`src/rtl/ctr_plaintext_packer_pkg.sv`:
```
// Constants and state encoding shared by the plaintext packer and the CTR encryption core,
// so that chunk width and counter stepping always agree.
package ctr_plaintext_packer_pkg;

  localparam int WORD_W    = 128;
  localparam int NUM_WORDS = 8;
  localparam int CHUNK_W   = WORD_W * NUM_WORDS;
  localparam int CTR_STEP  = NUM_WORDS;

  typedef enum logic [1:0] {
    IDLE,
    FILL,
    HOLD
  } state_e;

endpackage

```
`src/rtl/ctr_iv_advance.sv`:
```
// Combinational counter advance: the IV for the next chunk of a message, modulo 2^W.
module ctr_iv_advance
  import ctr_plaintext_packer_pkg::*;
#(
  parameter int W = WORD_W
) (
  input  logic [W-1:0] iv_i,
  output logic [W-1:0] iv_o
);

  // Overflow past 2^W is dropped on purpose: the counter wraps silently.
  assign iv_o = iv_i + W'(CTR_STEP);

endmodule

```
`src/rtl/ctr_plaintext_packer.sv`:
```
// Packs a valid/ready stream of plaintext words into MSB-first chunks of NUM_WORDS words,
// capturing key/IV per message and stepping the IV for continuation chunks.
module ctr_plaintext_packer #(
  parameter int WORD_W    = ctr_plaintext_packer_pkg::WORD_W,
  parameter int NUM_WORDS = ctr_plaintext_packer_pkg::NUM_WORDS
) (
  input  logic                        clk,
  input  logic                        rst,
  input  logic                        s_valid,
  output logic                        s_ready,
  input  logic [WORD_W-1:0]           s_data,
  input  logic                        s_last,
  input  logic [255:0]                key_in,
  input  logic [WORD_W-1:0]           iv_in,
  output logic [WORD_W*NUM_WORDS-1:0] plaintext_out,
  output logic [255:0]                key_out,
  output logic [WORD_W-1:0]           iv_out,
  output logic [3:0]                  word_count,
  output logic                        cont,
  output logic                        block_valid,
  input  logic                        block_ready
);
  import ctr_plaintext_packer_pkg::*;

  localparam int FILL_W = 4;

  state_e              state_q, state_d;
  logic [FILL_W-1:0]   fill_q, fill_d;
  logic [255:0]        key_q;
  logic [WORD_W-1:0]   iv_q, iv_step;
  logic [3:0]          count_q;
  logic                cont_q, pend_q, s_ready_q, valid_q;
  logic                beat, done_beat, release_chunk;
  logic [NUM_WORDS-1:0] word_we;

  assign beat          = s_valid && s_ready_q;
  assign done_beat     = beat && (s_last || (fill_q == FILL_W'(NUM_WORDS - 1)));
  assign release_chunk = (state_q == HOLD) && block_ready;

  always_ff @(posedge clk) begin
    if (rst) begin
      state_q   <= IDLE;
      fill_q    <= '0;
      s_ready_q <= 1'b0;
      valid_q   <= 1'b0;
    end else begin
      state_q   <= state_d;
      fill_q    <= fill_d;
      s_ready_q <= (state_d != HOLD);
      valid_q   <= (state_d == HOLD);
    end
  end

  always_comb begin
    state_d = state_q;
    fill_d  = fill_q;
    case (state_q)
      IDLE, FILL: begin
        if (beat) begin
          fill_d  = fill_q + FILL_W'(1);
          state_d = done_beat ? HOLD : FILL;
        end
      end
      HOLD: begin
        if (block_ready) begin
          state_d = IDLE;
          fill_d  = '0;
        end
      end
      default: begin
        state_d = IDLE;
        fill_d  = '0;
      end
    endcase
  end

  ctr_iv_advance #(.W(WORD_W)) u_iv_advance (
    .iv_i (iv_q),
    .iv_o (iv_step)
  );

  // Chunk header: fresh key/IV on a new message, stepped IV on a continuation.
  always_ff @(posedge clk) begin
    if (rst) begin
      key_q   <= '0;
      iv_q    <= '0;
      count_q <= '0;
      cont_q  <= 1'b0;
      pend_q  <= 1'b0;
    end else begin
      if (beat && (state_q == IDLE)) begin
        if (pend_q) begin
          iv_q   <= iv_step;
          cont_q <= 1'b1;
        end else begin
          key_q  <= key_in;
          iv_q   <= iv_in;
          cont_q <= 1'b0;
        end
      end
      if (done_beat) begin
        count_q <= fill_q + FILL_W'(1);
        pend_q  <= !s_last;
      end
    end
  end

  generate
    for (genvar gi = 0; gi < NUM_WORDS; gi++) begin : g_word
      logic [WORD_W-1:0] word_q;

      assign word_we[gi] = beat && (fill_q == FILL_W'(gi));

      always_ff @(posedge clk) begin
        if (rst || release_chunk) begin
          word_q <= '0;
        end else if (word_we[gi]) begin
          word_q <= s_data;
        end
      end

      // Word 0 lands in the most significant slot.
      assign plaintext_out[WORD_W*(NUM_WORDS-gi)-1 -: WORD_W] = word_q;
    end
  endgenerate

  assign s_ready     = s_ready_q;
  assign block_valid = valid_q;
  assign key_out     = key_q;
  assign iv_out      = iv_q;
  assign word_count  = count_q;
  assign cont        = cont_q;

endmodule

```
`config.mk`:
```
export PLATFORM = ihp-sg13g2
export DESIGN_NAME = ctr_plaintext_packer
export DESIGN_NICKNAME = d
export VERILOG_FILES = /design/src/rtl/ctr_plaintext_packer_pkg.sv /design/src/rtl/ctr_iv_advance.sv /design/src/rtl/ctr_plaintext_packer.sv
export SDC_FILE = /design/constraint.sdc
export NUM_CORES = 2
export LEC_CHECK = 0
export BUFFER_PORTS_ARGS = -buffer_cell sg13g2_buf_2
export CORE_AREA = 22 22 644 647
export DETAILED_ROUTE_END_ITERATION = 10
export DIE_AREA = 0 0 666 669
export MAX_ROUTING_LAYER = Metal4
export PLACE_DENSITY = 0.52
export SLEW_MARGIN = 20
export SYNTH_ARGS = -nofsm -noshare
export SYNTH_HDL_FRONTEND = slang
export SYNTH_HIERARCHICAL = 1
export SYNTH_SLANG_ARGS = --single-unit
```
`constraint.sdc`:
```
create_clock -name clk -period 2.4 [get_ports clk]
set_clock_uncertainty 0.05 [all_clocks]
set_input_delay 0.48 -clock clk [delete_from_list [all_inputs] [get_ports clk]]
set_output_delay 0.48 -clock clk [all_outputs]
set_load 0.01 [all_outputs]
```
==> out/qor.csv <==
metric;value;unit
dp_slack;170;ps
grt_use_total;17.5;%
maxSlewViolCount;0;
dr_wl_metal3;216000;um
drt_wl_total;461000;um
fmax;453;MHz
avgSynthCellArea;18.6;um^2
post-route-min-period;2210;ps
fin_nets;11200;
end_kind;flip-flop;
maxCapViolCount;0;
drive_gt1_share;22.8;%
cts_root_buffer;buf_16;
grt_setup_unrepaired;false;
finish.cell_count_without_fillers;10700;
crit_fanout;7;
cts_made_buffers;227;
clk_path_buf_depth;4;
yosysMostFrequentCell;nand2_1;
yosys_warnings;4;
rows;165;
io_pins;1932;
wl_metal2;227000;um
viasPerCell;5.81;
ys_seq_area_share;56.9;%
dp_cells;10200;
fillers;24000;
initial_core_util;31.5;%
cp-start-kind;flip-flop;
violations;max-fanout violations;
highest_layer;Metal4;
cts_tree;built;
cts.sinks;1421;
cts.clk_slew.worst_paths;30;ps
grt_first_pass_wirelength;610000;um
setup_viol_count_final;0;
path_class;flip-flop to flip-flop;
drtIter0Drc;4285;
synthDominantCellAreaShare;56.9;%
slew_headroom;82.7;%
min_path_type;input pin to flip-flop;
clkLatencyLatePin;440;ps
synth_common_cells;nand2_1 (1618), dfrbpq_1 (1421), a21oi_1 (780);
fin_ws;191;ps
yosys_most_used_dff;dfrbpq_1;
synth_top_cell_by_area;dfrbpq_1;
drv_fanout;1;
core_area;388000;um^2
ant_nets;0;
syn_area;122000;um^2
grt_max_degree;17;
cp.arrival;2480;ps
tns;0;ps
vias;62200;
outcome;finished with violations;
drcViolationCount;0;
die-area;446000;um^2
dieWidth;666;um
synth_area_leaders;dfrbpq_1 (57%), nand2_1 (9.6%), a21oi_1 (5.8%);
finalCritPeriodShare;92.0;%
taps;0;
htree_levels;5;
wl_per_cell;43.1;um
wl_metal4;18800;um
firstDrtPassIters;5;
p_per_area;367;nW/um^2
finalInstanceArea;161000;um^2
tightest_slew;435;ps
place_area;145000;um^2
ys_seq_elements;1421;
synthDistinctLibCells;40;
grt_pass1_vias;61800;
critPathRequiredTime;2670;ps
synthesis.instances;6574;
fp.dieH;669;um
dpl.hpwl;389000;um
p_leak;15100;nW
grt_overflow;0;
portBuffers;1931;
hold_viol_final;0;
vdd_drop_max;0.0156;V
antenna_found_initial;16;
area_growth;31.3;%
whs;184;ps
place_congestion;0.843;
path summary, 6_finish.rpt:
check                        from                   end  slack [ps]  cells after the start
min reg2reg  g_word[5].word_q[69]  g_word[5].word_q[69]         230                      2
max reg2reg            iv_out[46]           iv_out[122]         190                     12
max                    iv_out[46]           iv_out[122]         190                     12
min                   key_in[207]          key_out[207]         180                      3
kinds of logic (layout without fill, tap and decap cells):
group | Yosys count | after routing | synth area share [%]
compound gates | 1302 | 1302 | 9.68
mux | 128 | 128 | 1.90
buf+inv | 726 | 3444 | 11.0
xor+xnor | 127 | 127 | 1.51
simple gates | 2869 | 2869 | 19.0
other cells | 1 | 1425 | 0.00593
flops | 1421 | 1421 | 56.9
layer usage:
metal	GRT usage, %	up-vias
Metal2	29.7	30500
Metal5	-	-
Metal3	21.5	1855
Metal1	-	29900
Metal4	0.413	0
flip-flops by register name, indices dropped and copies added (netlist names):
| register | flops |
|---|---|
| g_word.word_q | 1024 |
| pend_q | 1 |
| fill_q | 4 |
| state_q | 2 |
| word_count | 4 |
| cont | 1 |
| s_ready | 1 |
| key_out | 256 |
| iv_out | 128 |
cells in the final DEF (no fill, tap or decap), drive strengths merged, types with 15 or more instances in the layout:
cell	n
nand2	1719
and4	19
o21ai	514
dfrbpq	1421
nor2	288
nand4	50
nand3	563
nor4	17
mux2	128
xor2	32
buf	3112
and2	15
dlygate4sd3	301
a21oi	781
xnor2	95
nor3	167
tiehi	1421
inv	31
area by class of cell:
type	instances	area [um^2]	area share [%]
antenna	4	21.8	0.0136
clock buffer	241	10900	6.81
clock inverter	3	16.3	0.0102
inverter	28	152	0.0949
multi-input combinational	4426	39200	24.4
sequential	1421	69600	43.3
tie	1421	10300	6.42
timing repair buffer	3172	30400	18.9
critical path: stages (launching register included):
cell and delay (ps):
dfrbpq_1 240, nand4_1 210, buf_1 160, nor4_2 220
nand4_1 170, buf_4 120, nor4_2 150, buf_1 230
nand4_1 170, xnor2_1 130, mux2_1 130, nor2_1 60
nor3_1 40
repair_timing:
| item | 4_1_cts | 5_1_grt |
|---|---|---|
| setup buffers | 0 | 1 |
| endpoints found under the setup margin | 0 | 3 |
| hold buffers | 265 | 36 |
| gates resized for setup | 0 | 0 |
| hold endpoints to repair | 498 | 77 |
through the flow:
step	power [W]	util [%]
finish	0.0590	41.4
global route	0.0603	41.4
CTS	0.0590	41.3
detailed placement	0.0364	37.3
global placement	0.0364	37.3
floorplan	0.0350	-
report_power, final:
| part | total (W) | internal, W | switching [W] |
|---|---|---|---|
| sequential | 0.0330 | 0.0327 | 0.000294 |
| clock | 0.0225 | 0.0146 | 0.00783 |
| combinational | 0.00348 | 0.00126 | 0.00222 |
| total | 0.0590 | 0.0486 | 0.0103 |
(Power assumes the default switching activity.)
